`src/rtl/eth_pkg.sv`:
```
// Shared Ethernet constants and receive framer state encoding.
// Used by the GMII receive framer and the transmit FCS path.
package eth_pkg;

    localparam logic [7:0]  PREAMBLE_BYTE = 8'h55;
    localparam logic [7:0]  SFD_BYTE      = 8'hD5;
    localparam logic [31:0] CRC32_POLY    = 32'hEDB88320;
    localparam logic [31:0] CRC32_INIT    = 32'hFFFFFFFF;
    localparam logic [31:0] CRC32_RESIDUE = 32'hDEBB20E3;

    typedef enum logic [2:0] {
        WAIT_IDLE,
        IDLE,
        PRE,
        DATA,
        DROP
    } rx_state_t;

endpackage

```
`src/rtl/gmii_rx_frame_if.sv`:
```
// Payload byte stream leaving the receive framer.
// No back-pressure: the sink takes every beat.
interface gmii_rx_frame_if;

    logic       m_valid;
    logic [7:0] m_data;
    logic       m_sof;
    logic       m_eof;
    logic       m_err;

    modport master (
        output m_valid, m_data, m_sof, m_eof, m_err
    );

    modport slave (
        input m_valid, m_data, m_sof, m_eof, m_err
    );

endinterface

```
`src/rtl/gmii_rx_frame_crc32_d8.sv`:
```
// Combinational reflected CRC-32 update, one byte LSB-first.
// No final XOR; the caller owns init and residue handling.
module crc32_d8
    import eth_pkg::*;
(
    input  logic [7:0]  data,
    input  logic [31:0] crc_cur,
    output logic [31:0] crc_nxt
);

    logic [31:0] c;

    always_comb begin
        c = crc_cur;
        for (int i = 0; i < 8; i++) begin
            if (c[0] ^ data[i]) c = (c >> 1) ^ CRC32_POLY;
            else                c = c >> 1;
        end
        crc_nxt = c;
    end

endmodule

```
`src/rtl/gmii_rx_frame.sv`:
```
// GMII receive framer: strips preamble/SFD and FCS, checks CRC and
// length, emits payload with sof/eof/err and keeps frame statistics.
module gmii_rx_frame
    import eth_pkg::*;
#(
    parameter int MIN_LEN = 64,
    parameter int MAX_LEN = 1518,
    parameter int CNT_W   = 16
) (
    input  logic             gmii_rxc,
    input  logic             rst_n,
    input  logic             gmii_rx_en,
    input  logic [7:0]       gmii_rxd,
    gmii_rx_frame_if.master  m,
    output logic             stat_good,
    output logic             stat_bad,
    output logic [CNT_W-1:0] good_cnt,
    output logic [CNT_W-1:0] bad_cnt
);

    localparam logic [10:0] LEN_SAT = '1;
    localparam logic [10:0] MIN_L   = 11'(MIN_LEN);
    localparam logic [10:0] MAX_L   = 11'(MAX_LEN);

    rx_state_t       state_q, state_d;
    logic            start, push, fin, pre_end;
    logic [31:0]     crc_q, crc_nxt;
    logic [10:0]     len_q;
    logic [4:0][7:0] dly_q;
    logic            has_out, frame_bad, beat;
    logic            good_ev, bad_ev;

    crc32_d8 u_crc (
        .data    (gmii_rxd),
        .crc_cur (crc_q),
        .crc_nxt (crc_nxt)
    );

    always_ff @(posedge gmii_rxc or negedge rst_n) begin
        if (!rst_n) state_q <= WAIT_IDLE;
        else        state_q <= state_d;
    end

    always_comb begin
        state_d = state_q;
        start   = 1'b0;
        push    = 1'b0;
        fin     = 1'b0;
        pre_end = 1'b0;
        unique case (state_q)
            WAIT_IDLE: begin
                if (!gmii_rx_en) state_d = IDLE;
            end
            IDLE: begin
                if (gmii_rx_en) begin
                    start = 1'b1;
                    if (gmii_rxd == PREAMBLE_BYTE) state_d = PRE;
                    else if (gmii_rxd == SFD_BYTE) state_d = DATA;
                    else                           state_d = DROP;
                end
            end
            PRE: begin
                if (!gmii_rx_en) begin
                    state_d = IDLE;
                    pre_end = 1'b1;
                end else if (gmii_rxd == SFD_BYTE) begin
                    state_d = DATA;
                end else if (gmii_rxd != PREAMBLE_BYTE) begin
                    state_d = DROP;
                end
            end
            DATA: begin
                if (gmii_rx_en) push = 1'b1;
                else begin
                    fin     = 1'b1;
                    state_d = IDLE;
                end
            end
            DROP: begin
                if (!gmii_rx_en) begin
                    state_d = IDLE;
                    pre_end = 1'b1;
                end
            end
            default: state_d = WAIT_IDLE;
        endcase
    end

    // The oldest delay-line byte is the next payload byte once 5 are held.
    assign has_out   = len_q >= 11'd5;
    assign beat      = (push || fin) && has_out;
    assign frame_bad = (crc_q != CRC32_RESIDUE) ||
                       (len_q < MIN_L) || (len_q > MAX_L);
    assign good_ev   = fin && has_out && !frame_bad;
    assign bad_ev    = pre_end || (fin && (!has_out || frame_bad));

    always_ff @(posedge gmii_rxc or negedge rst_n) begin
        if (!rst_n) begin
            crc_q <= CRC32_INIT;
            len_q <= '0;
            dly_q <= '0;
        end else if (start || fin) begin
            crc_q <= CRC32_INIT;
            len_q <= '0;
            dly_q <= '0;
        end else if (push) begin
            crc_q <= crc_nxt;
            if (len_q != LEN_SAT) len_q <= len_q + 11'd1;
            dly_q <= {dly_q[3:0], gmii_rxd};
        end
    end

    always_ff @(posedge gmii_rxc or negedge rst_n) begin
        if (!rst_n) begin
            m.m_valid <= 1'b0;
            m.m_data  <= '0;
            m.m_sof   <= 1'b0;
            m.m_eof   <= 1'b0;
            m.m_err   <= 1'b0;
            stat_good <= 1'b0;
            stat_bad  <= 1'b0;
        end else begin
            m.m_valid <= beat;
            m.m_sof   <= beat && (len_q == 11'd5);
            m.m_eof   <= fin && has_out;
            m.m_err   <= fin && has_out && frame_bad;
            if (beat) m.m_data <= dly_q[4];
            stat_good <= good_ev;
            stat_bad  <= bad_ev;
        end
    end

    always_ff @(posedge gmii_rxc or negedge rst_n) begin
        if (!rst_n) begin
            good_cnt <= '0;
            bad_cnt  <= '0;
        end else begin
            if (good_ev && good_cnt != '1) good_cnt <= good_cnt + CNT_W'(1);
            if (bad_ev && bad_cnt != '1)   bad_cnt  <= bad_cnt + CNT_W'(1);
        end
    end

endmodule
```
`src/flat_wrapper.sv`:
```
// flat-port wrapper written by rule: the top's interface ports become plain ports
module gmii_rx_frame_flat import eth_pkg::*;
#(
    parameter int MIN_LEN = 64,
    parameter int MAX_LEN = 1518,
    parameter int CNT_W   = 16
)
  (gmii_rxc, rst_n, gmii_rx_en, gmii_rxd, stat_good, stat_bad, good_cnt, bad_cnt, m_m_valid, m_m_data, m_m_sof, m_m_eof, m_m_err);
  gmii_rx_frame_if m_i ();
  input  logic gmii_rxc;
  input  logic rst_n;
  input  logic gmii_rx_en;
  input  logic [7:0] gmii_rxd;
  output logic stat_good;
  output logic stat_bad;
  output logic [CNT_W-1:0] good_cnt;
  output logic [CNT_W-1:0] bad_cnt;
  output wire logic [$bits(m_i.m_valid)-1:0] m_m_valid;
  output wire logic [$bits(m_i.m_data)-1:0] m_m_data;
  output wire logic [$bits(m_i.m_sof)-1:0] m_m_sof;
  output wire logic [$bits(m_i.m_eof)-1:0] m_m_eof;
  output wire logic [$bits(m_i.m_err)-1:0] m_m_err;
  assign m_m_valid = m_i.m_valid;
  assign m_m_data = m_i.m_data;
  assign m_m_sof = m_i.m_sof;
  assign m_m_eof = m_i.m_eof;
  assign m_m_err = m_i.m_err;
  gmii_rx_frame #(.MIN_LEN(MIN_LEN), .MAX_LEN(MAX_LEN), .CNT_W(CNT_W)) u_core (.gmii_rxc(gmii_rxc), .rst_n(rst_n), .gmii_rx_en(gmii_rx_en), .gmii_rxd(gmii_rxd), .m(m_i), .stat_good(stat_good), .stat_bad(stat_bad), .good_cnt(good_cnt), .bad_cnt(bad_cnt));
endmodule
```
`config.mk`:
```
export PLATFORM = ihp-sg13g2
export DESIGN_NAME = gmii_rx_frame_flat
export DESIGN_NICKNAME = d
export VERILOG_FILES = /design/src/rtl/eth_pkg.sv /design/src/rtl/gmii_rx_frame_if.sv /design/src/rtl/gmii_rx_frame_crc32_d8.sv /design/src/rtl/gmii_rx_frame.sv /design/src/flat_wrapper.sv
export SDC_FILE = /design/constraint.sdc
export NUM_CORES = 1
export LEC_CHECK = 0
export ABC_CLOCK_PERIOD_IN_PS = 1650
export BUFFER_PORTS_ARGS = -buffer_cell sg13g2_buf_4
export CORE_MARGIN = 20
export CORE_UTILIZATION = 35
export CTS_CLUSTER_DIAMETER = 150
export DETAILED_ROUTE_END_ITERATION = 8
export HOLD_SLACK_MARGIN = 0.05
export PLACE_DENSITY = 0.58
export SYNTH_ARGS = -nofsm -noshare
export SYNTH_HDL_FRONTEND = slang
export SYNTH_SLANG_ARGS = --single-unit
export TNS_END_PERCENT = 1
```
`constraint.sdc`:
```
create_clock -name gmii_rxc -period 1.65 [get_ports gmii_rxc]
set_input_delay 0.2475 -clock gmii_rxc [delete_from_list [all_inputs] [get_ports gmii_rxc]]
set_output_delay 0.2475 -clock gmii_rxc [all_outputs]
set_load 0.05 [all_outputs]
```
==> run summary, run 1 <==
Crit path max-delay family - XOR/XNOR gates
Drt drc - 0
Ant diodes - 0
Worst R2R Setup Slack - 0.14 ns
WHS - 0.07908 ns
Detail Route Antenna Nets - 0
Clock Power Share - 0.435
Setup TNS - 0 ns
Post-synth net total - 628
Final hold vios - 0
Clock Root Buffer - buf_8
Hold Startpoint - gmii_rxd[2]
R2r worst-path depth - 8
Cell count after synthesis - 617
Final WL - 20.53 mm
Die width - 221.0 um
Clock Latency Late Sink - 0.37 ns
Num rows - 47
Critical Path Slowest Stage Cell - dlygate4sd3_1
Crit path required time - 1.87 ns
Gr ovfl total - 0
Status - finished, violations left
Seq/Total Area, Yosys - 0.5641
Internal cell power - 7.589 mW
Vias in the first global route - 5075
First-pass GRT wire length - 33.29 mm
Synth Register Bits - 132
CTS buffer count - 49
Endpoint, Worst Hold - u_core.dly_q[2]
Crit start category - primary input
Pwr Density - 649.9 mW/mm^2
RSZ-0062 raised after global routing - false
Ys Warns - 1
Die area - 0.04884 sq mm
Starting Density - 0.3576
Clock sink count - 132
CP Cell Sequence - dlygate4sd3_1, buf_4, xnor2_1, xnor2_1, buf_1, xnor2_1, xnor2_1, xnor2_1, o21ai_1
Max Cap Viol - 0
Die height - 221.0 um
Fmax - 660.7 MHz
Synth area leaders - dfrbpq_1 56%, xnor2_1 8.1%, a22oi_1 6.5%
Worst Setup Path Type - in -> reg
P_sw - 1.647 mW
Per-cell routed wire length - 26.32 um
RR Endpoint - u_core.good_cnt[6]
CP max stage delay - 0.35 ns
Area leader, netlist - dfrbpq_1
Switching Fraction - 0.1783
Critical Path End Type - flop
Cell mode on critical path - xnor2_1
Share of the synthesized area in the top cell type - 0.5641
Primary FF master, synth - dfrbpq_1
Max-fanout violation count - 1
DRT iter0 DRCs - 282
Min Tclk post-route - 1.514 ns
Vias per inst - 6.068
Design Power - 9.237 mW
Fill cells - 1886
CP Buf/Inv Count - 3
Antenna violations before repair - 0
Reg-to-Reg Start - u_core.len_q[10]
I/O pin count - 57
Gr usage total - 0.05852
Failing checks - max-fanout violations
Hold path depth - 3
DP Worst Slack - 0.08170 ns
Leakage power - 1213 nW
H-tree depth - 5
Logic pwr share - 0.076
Core Area - 0.03206 sq mm
Worst slew margin - 0.8604
Pre-Repair DR Iteration Count - 4
Syn_area_per_cell - 18.58 sq um
TritonCTS clock tree - built
Clk_skew - 0.01188 ns
Final Setup Violations - 0
Setup ws final - 0.1365 ns
Via count - 4733
CTS clock-pin slew for the worst setup and hold paths - 0.02 ns
Final period util - 0.9173
Mapped Area - 0.01147 sq mm
Layout Area Growth over Synthesis - 23.96%
Share of post-route cells with drive strength above 1 - 0.1654
Max Slew Vio Count - 0
Arr. time, crit path - 1.73 ns
Final HPWL DP - 15.49 mm
Port-buffer cells - 56
Worst Path Max Fanout - 4
Clock Path Buffers - 3
Nets - 789
VDD IR-drop max - 14070 uV
Post-synth cell types - 33
Sequential share of power - 0.489
Hold Path Class - in -> reg
Tap Count - 0
Largest net degree at the start of global routing - 17
Worst slew pin tran - 0.3501 ns
Final estimated routing congestion in global placement - 0.4613
==> final cells by class <==
cell class,instances,area [sq um],area share
Sequential cell,132,6467,0.4550
Multi-Input combinational cell,359,4202,0.2957
Timing Repair Buffer,145,1522,0.1071
Clock buffer,49,1504,0.1058
Inverter,91,495.3,0.03485
Clock inverter,4,21.77,0.001532
==> worst max path at each step <==
| stage | startpoint | to | slack [ns] | depth (start not counted) |
|---|---|---|---|---|
| after floorplan | u_core.bad_cnt[1] | u_core.bad_cnt[10] | 0.27 | 7 |
| after global placement | u_core.crc_q[10] | u_core.good_cnt[13] | 0.11 | 9 |
| after detailed placement | u_core.crc_q[10] | u_core.good_cnt[3] | 0.08 | 8 |
| after CTS | u_core.crc_q[10] | u_core.good_cnt[6] | 0.08 | 8 |
| after global routing | u_core.len_q[9] | u_core.good_cnt[6] | 0.001 | 8 |
| final | gmii_rxd[4] | u_core.crc_q[20] | 0.14 | 9 |
==> cells in the final DEF (no fill, tap or decap), drive strengths merged, types with 7 or more instances in the layout <==
master  synthesis  layout
xor2           44      44
xnor2          64      64
nand3          11      11
mux2           10      10
nand4          12      12
o21ai           8       8
nor2           21      21
buf            35     190
nor2b          17      17
nand2          22      22
nor4           26      26
a21oi           7       7
dfrbpq        132     132
a22oi          69      69
nor3           18      18
inv            91      95
==> what timing repair did <==
| action | 4_1_cts | 5_1_grt |
|---|---|---|
| setup endpoints to repair | 0 | 11 |
| gates resized for setup | 0 | 6 |
| endpoints found under the hold margin | 2 | 2 |
| hold buffers | 2 | 2 |
| setup buffers | 0 | 0 |
==> worst min-delay path, stage by stage <==
cell	delay, ns
buf_4	0.07
a22oi_1	0.06
inv_1	0.03
==> synthesized netlist by cell type (all sizes together), types with 2 or more instances <==
cell type    n
and2         5
dfrbpq     132
o21ai        8
xor2        44
a21oi        7
a22oi       69
or2          3
nand2       22
nand3b       2
inv         91
a21o         2
nor3        18
buf         35
nor2        21
nor4        26
nand3       11
mux2        10
and3         4
nand2b       5
xnor2       64
nand4       12
and4         5
a221oi       2
nor2b       17
==> flip-flops by register name, indices dropped and copies added (netlist names) <==
signal,cells
u_core.good_cnt,16
u_core.m.m_err,1
u_core.bad_cnt,16
u_core.stat_bad,1
u_core.m.m_sof,1
u_core.crc_q,32
u_core.len_q,11
u_core.dly_q,40
u_core.m.m_data,8
u_core.stat_good,1
u_core.m.m_eof,1
u_core.m.m_valid,1
u_core.state_q,3
==> power groups by stage <==
stage,Combinational (mW),Clock (mW),Sequential (mW)
final,0.702,4.02,4.51
after floorplan,0.279,0,4.67
after global routing,0.750,4.26,4.52
after CTS,0.702,4.10,4.51
after global placement,0.689,0,4.54
after detailed placement,0.694,0,4.55
==> logic make-up (layout without fill, tap and decap cells) <==
| family | after synthesis | count (layout) | synth area share |
|---|---|---|---|
| multiplexers | 10 | 10 | 0.01583 |
| flip-flops | 132 | 132 | 0.5641 |
| AO/OA/AOI/OAI | 88 | 88 | 0.08192 |
| buffers and inverters | 126 | 289 | 0.07360 |
| AND/OR/NAND/NOR | 153 | 153 | 0.1277 |
| XOR/XNOR | 108 | 108 | 0.1368 |
==> through the flow <==
stage	instance area (sq um)	utilization	cells
2_1_floorplan	11470	-	617
3_5_place_dp	12570	0.3921	723
3_3_place_gp	12570	0.3921	723
5_1_grt	14210	0.4432	780
4_1_cts	14130	0.4408	778
6_report	14210	0.4432	780
==> per-layer routing <==
layer | up-vias | track usage | share of wire | routed length, um
Metal5 | - | 0 | 0 | 0
Metal4 | 0 | 0.0007272 | 0.021 | 430
Metal3 | 67 | 0.09031 | 0.43 | 8832
Metal2 | 2161 | 0.1496 | 0.55 | 11270
Metal1 | 2505 | - | - | -
(Power assumes the default switching activity.)
==> run 2, diff against run 1 <==
SYNTH_HIERARCHICAL = 1   (was unset)
==> run summary, run 2 <==
WP depth - 8 (-1)
Hold Path Class - in -> reg
Top Registers - u_core/dly_q (40), u_core/crc_q (32)
Pre-Repair DR Iteration Count - 4 (unchanged)
Post-layout util - 0.4446 (+0.001325)
Leakage power - 1228 nW (+1.3%)
Share of the synthesized area in the top cell type - 0.5541 (-0.01005)
Cell mode on critical path - nand4_1
Synth Register Bits - 132 (unchanged)
R2r worst-path depth - 8 (unchanged)
Clock Latency Late Sink - 0.37 ns (about the same)
Syn_area_per_cell - 17.96 sq um (-3.4%)
Biggest register - u_core/dly_q
CTS clock-pin slew for the worst setup and hold paths - 0.02 ns (about the same)
Max-fanout violation count - 1 (unchanged)
Mapped Area - 0.01167 sq mm (+1.8%)
Final period util - 0.9317 (+0.01436)
Sequential share of power - 0.494 (+0.005)
Die area - 0.04956 sq mm (+1.5%)
H-tree depth - 5 (unchanged)
Seq/Total Area, Yosys - 0.5541 (-0.01005)
Vias in the first global route - 5217 (+2.8%)
Ys Warns - 5 (+4)
Post-synth cell types - 33 (unchanged)
CP Cell Sequence - nor2b_2, nand4_1, or4_1, nor4_2, buf_2, buf_4, nand4_1, xnor2_1
Final HPWL DP - 15.86 mm (+2.4%)
Clock Path Buffers - 3 (unchanged)
VDD IR-drop max - 6513 uV (-54%)
Pwr Density - 640.2 mW/mm^2 (-1.5%)
Max Slew Vio Count - 0 (unchanged)
TritonCTS clock tree - built
Clock Root Buffer - buf_8
Antenna violations before repair - 0 (unchanged)
Die height - 222.6 um (+0.74%)
Crit start category - flop
DRT iter0 DRCs - 236 (-16%)
Worst slew margin - 0.8557 (-0.004717)
Area leader, netlist - dfrbpq_1
Worst slew pin tran - 0.3619 ns (+0.01183 ns)
Min Tclk post-route - 1.537 ns (+0.02369 ns)
Crit path max-delay family - simple AND/OR/NAND/NOR gates
Port-buffer cells - 56 (unchanged)
Num rows - 47 (unchanged)
Max reg flops - 40 (unchanged)
Fmax - 650.5 MHz (-1.5%)
Layout Area Growth over Synthesis - 23.43%
Share of post-route cells with drive strength above 1 - 0.1529 (-0.01249)
I/O pin count - 57 (unchanged)
Most numerous cell in the Yosys netlist - dfrbpq_1
Arr. time, crit path - 1.78 ns (+0.05 ns)
CTS buffer count - 49 (unchanged)
Hold path depth - 2 (-1)
Final hold vios - 0 (unchanged)
Via count - 4932 (+4.2%)
Ant diodes - 0 (unchanged)
Most frequent cells in the layout - 132 x dfrbpq_1, 92 x inv_1, 83 x xnor2_1
Final WL - 21.14 mm (+3.0%)
Final Setup Violations - 0 (unchanged)
Critical Path Slowest Stage Cell - or4_1
Vias per inst - 6.081 (+0.22%)
Gr usage total - 0.05915 (+0.0006340)
Core Area - 0.03241 sq mm (+1.1%)
Crit path required time - 1.89 ns (+0.02 ns)
Most common library cell in the layout ignoring fill and taps - dfrbpq_1
Starting Density - 0.3602 (+0.002619)
Post-synth net total - 661 (+5.3%)
Logic pwr share - 0.068 (-0.008)
Clock Power Share - 0.438 (+0.003)
Synth area leaders - dfrbpq_1 55%, xnor2_1 10%, inv_1 4.1%
Max Cap Viol - 0 (unchanged)
Switching Fraction - 0.1764 (-0.001857)
Setup TNS - 0 ns (unchanged)
Primary FF master, synth - dfrbpq_1
Final estimated routing congestion in global placement - 0.4676 (+1.4%)
Clk_skew - 0.01480 ns (+0.002923 ns)
WHS - 0.07267 ns (-0.006407 ns)
Critical Path End Type - flop
Worst Path Max Fanout - 8 (+4)
Clock sink count - 132 (unchanged)
Status - finished, violations left
Worst Setup Path Type - reg -> reg
RSZ-0062 raised after global routing - false
Tap Count - 0 (unchanged)
CP max stage delay - 0.29 ns (-0.06 ns)
CP Buf/Inv Count - 2 (-1)
Cell count after synthesis - 650 (+5.3%)
Nets - 820 (+3.9%)
P_sw - 1.627 mW (-1.2%)
Post-synth top cells - 132 x dfrbpq_1, 88 x inv_1, 83 x xnor2_1
Detail Route Antenna Nets - 0 (unchanged)
Per-cell routed wire length - 26.07 um (-0.97%)
Internal cell power - 7.594 mW (about the same)
First-pass GRT wire length - 34.06 mm (+2.3%)
Failing checks - max-fanout violations
Drt drc - 0 (unchanged)
Largest net degree at the start of global routing - 17 (unchanged)
Gr ovfl total - 0 (unchanged)
Die width - 222.6 um (+0.74%)
[run 2: cells by family (layout without fill, tap and decap cells)]
group / Yosys count / after routing / share of synthesized area
AOI/OAI and AO/OA: 90 / 90 / 0.07682
xor gates and xnor gates: 99 / 99 / 0.1231
buffers and inverters: 118 / 279 / 0.06639
DFF: 132 / 132 / 0.5541
muxes: 16 / 16 / 0.02488
and+or+nand+nor: 195 / 195 / 0.1547
[run 2: power by group through the flow]
stage,clock network [mW],logic [mW],registers (mW)
finish,4.04,0.628,4.55
global route,4.26,0.685,4.56
CTS,4.09,0.627,4.55
detailed placement,0,0.625,4.58
global placement,0,0.616,4.58
floorplan,0,0.284,4.68
[run 2: final timing paths]
| check | start | slack [ns] | to |
|---|---|---|---|
| max | u_core/crc_q[24] | 0.11 | u_core/good_cnt[3] |
| min | gmii_rx_en | 0.07 | u_core/state_q[0] |
| max reg2reg | u_core/crc_q[24] | 0.11 | u_core/good_cnt[3] |
| min reg2reg | u_core/bad_cnt[3] | 0.29 | u_core/bad_cnt[3] |
| max in group asynchronous | rst_n | 1.00 | u_core/crc_q[23] |
| min in group asynchronous | rst_n | 0.25 | u_core/crc_q[4] |
[run 2: timing repair]
action / 4_1_cts / 5_1_grt
setup endpoints to repair: 0 / 5
setup buffers: 0 / 2
gates resized for setup: 0 / 4
hold endpoints to repair: 0 / 6
hold buffers: 0 / 6
[run 2: worst register-to-register path: cells and delay by family, from the launching register on]
family	cells	stage delay (ns)
xor+xnor	1	0.12
flops	1	0.19
simple gates	5	0.87
buf+inv	2	0.25
[run 2: layout make-up]
class                           instances  area [sq um]
Clock inverter                          4         21.77
Fill cell                            1886         18000
Timing Repair Buffer                  138          1493
Multi-Input combinational cell        400          4442
Sequential cell                       132          6467
Clock buffer                           49          1504
Inverter                               88         479.0
[run 2: per-layer routing]
layer	track usage	share of wire	vias to the layer above	wire, um
Metal5	0	0	-	0
Metal4	0	0.012	0	247
Metal3	0.09302	0.43	61	9122
Metal2	0.1495	0.56	2271	11770
Metal1	-	-	2600	-
[run 2: stage by stage]
stage	worst slack (ns)	instances	total power [mW]	instance area [sq um]
final	0.1128	811	9.222	14410
after global routing	0.005767	811	9.507	14410
after CTS	0.06968	803	9.270	14270
after detailed placement	0.06361	750	5.209	12750
after global placement	0.1053	750	5.195	12750
after floorplan	0.08023	650	4.962	11670
==> run 3, diff against run 2 <==
CORE_UTILIZATION = 45   (was 35)
PLACE_DENSITY = 0.7   (was 0.58)
RECOVER_POWER = 25   (was unset)
==> run summary, run 3 (synthesis results as in run 2) <==
WHS - 0.07262 ns (-0.00005090 ns)
VDD IR-drop max - 7951 uV (+22%)
Share of post-route cells with drive strength above 1 - 0.1494 (-0.003458)
Fill cells - 1300 (-31%)
Fmax - 661.2 MHz (+1.6%)
Nets - 812 (-0.98%)
H-tree depth - 5 (unchanged)
Most frequent cells in the layout - 132 x dfrbpq_1, 92 x inv_1, 83 x xnor2_1
Max Cap Viol - 0 (unchanged)
Design Power - 9.189 mW (-0.36%)
Final hold vios - 0 (unchanged)
Clock Path Buffers - 3 (unchanged)
Port-buffer cells - 56 (unchanged)
Max-fanout violation count - 1 (unchanged)
Detail Route Antenna Nets - 0 (unchanged)
Worst Setup Path Type - reg -> reg
Via count - 4931 (-0.020%)
Num rows - 41 (-13%)
CTS clock-pin slew for the worst setup and hold paths - 0.02 ns (about the same)
Final WL - 20.50 mm (-3.1%)
Die area - 0.04042 sq mm (-18%)
Pwr Density - 643.9 mW/mm^2 (+0.58%)
Final HPWL DP - 15.56 mm (-1.9%)
Final estimated routing congestion in global placement - 0.4785 (+2.3%)
Post-route cell area - 0.01427 sq mm (-0.93%)
Layout Cells excl Fill - 803 (-0.99%)
Max Slew Vio Count - 0 (unchanged)
Top Registers - u_core/dly_q (40), u_core/crc_q (32)
TritonCTS clock tree - built
Critical Path End Type - flop
Worst slew margin - 0.8654 (+0.009713)
Antenna violations before repair - 0 (unchanged)
Arr. time, crit path - 1.75 ns (-0.03 ns)
Tap Count - 0 (unchanged)
Leakage power - 767.7 nW (-38%)
Multi-input logic area - 0.004431 sq mm (-0.25%)
Core Area - 0.02492 sq mm (-23%)
Final period util - 0.9167 (-0.01499)
DRT iter0 DRCs - 226 (-4.2%)
Post-layout util - 0.5727 (+0.1281)
Die width - 201.1 um (-9.7%)
Clock sink count - 132 (unchanged)
Most common library cell in the layout ignoring fill and taps - dfrbpq_1
Largest net degree at the start of global routing - 17 (unchanged)
Reg-to-Reg Start - u_core/crc_q[30]
Gr ovfl total - 0 (unchanged)
Die height - 201.1 um (-9.7%)
Failing checks - max-fanout violations
Crit start category - flop
Layout Area Growth over Synthesis - 22.28%
CP startpoint - u_core/crc_q[30]
Clock Latency Late Sink - 0.36 ns (about the same)
Biggest register - u_core/dly_q
Cell Area, Placed - 0.01273 sq mm (-0.13%)
Placed Cells incl. Taps - 747 (-0.40%)
Hold Path Class - in -> reg
Starting Density - 0.4684 (+0.1082)
Gr usage total - 0.07080 (+0.01165)
Ant diodes - 0 (unchanged)
Crit path required time - 1.89 ns (about the same)
Register area - 0.006467 sq mm (unchanged)
Post_cts resized - 0 (unchanged)
Worst slew pin tran - 0.3375 ns (-0.02435 ns)
DP Worst Slack - 0.06951 ns (+0.005900 ns)
Worst Path Max Fanout - 8 (unchanged)
Status - finished, violations left
Setup TNS - 0 ns (unchanged)
Setup ws final - 0.1375 ns (+0.02474 ns)
RSZ-0062 raised after global routing - false
CTS buffer count - 49 (unchanged)
Final Setup Violations - 0 (unchanged)
Clock Root Buffer - buf_8
Worst R2R Setup Slack - 0.14 ns (+0.02 ns)
Vias per inst - 6.141 (+0.98%)
Pre-Repair DR Iteration Count - 4 (unchanged)
First-pass GRT wire length - 33.34 mm (-2.1%)
Drt drc - 0 (unchanged)
I/O pin count - 57 (unchanged)
Max reg flops - 40 (unchanged)
Clk_skew - 0.004706 ns (-0.01009 ns)
Vias in the first global route - 5080 (-2.6%)
Hold Startpoint - gmii_rxd[0]
Per-cell routed wire length - 25.52 um (-2.1%)
Min Tclk post-route - 1.512 ns (-0.02474 ns)
-- run 3: per-layer routing --
| layer | track usage | up-vias | wire length (um) |
|---|---|---|---|
| Metal1 | - | 2572 | - |
| Metal3 | 0.1116 | 91 | 8988 |
| Metal5 | 0 | - | 22 |
| Metal2 | 0.1787 | 2266 | 11070 |
| Metal4 | 0 | 2 | 413 |
-- run 3: timing repair --
item,CTS,global route
endpoints found under the setup margin,0,10
setup buffers,0,3
hold buffers,0,0
-- run 3: final cells by class --
class | count | share of cell area
inverters | 88 | 0.03356
repair buffers | 130 | 0.09598
multi-input cells | 400 | 0.3104
clock buffers | 49 | 0.1054
clock inverters | 4 | 0.001526
flip-flops and latches | 132 | 0.4531
-- run 3: worst paths after layout --
path / to / cells past startpoint
min in group asynchronous: u_core/crc_q[14] / 1
worst min-delay path: u_core/dly_q[0] / 3
worst min register to register: u_core/crc_q[1] / 2
worst max register to register: u_core/good_cnt[3] / 8
max in group asynchronous: u_core/dly_q[17] / 3
worst max-delay path: u_core/good_cnt[3] / 8
-- run 3: report_power, final --
group	internal, mW	total [mW]	switching [mW]
logic	0.238	0.616	0.378
registers	4.47	4.55	0.0836
clock network	2.87	4.02	1.15
total	7.58	9.19	1.61
-- run 3: critical path: stages, from the launching register on --
cell	delay [ns]
dfrbpq_1	0.18
nor4_1	0.17
nand4_1	0.18
or4_1	0.24
nor4_2	0.10
buf_2	0.14
buf_4	0.12
nand4_1	0.13
xnor2_1	0.12
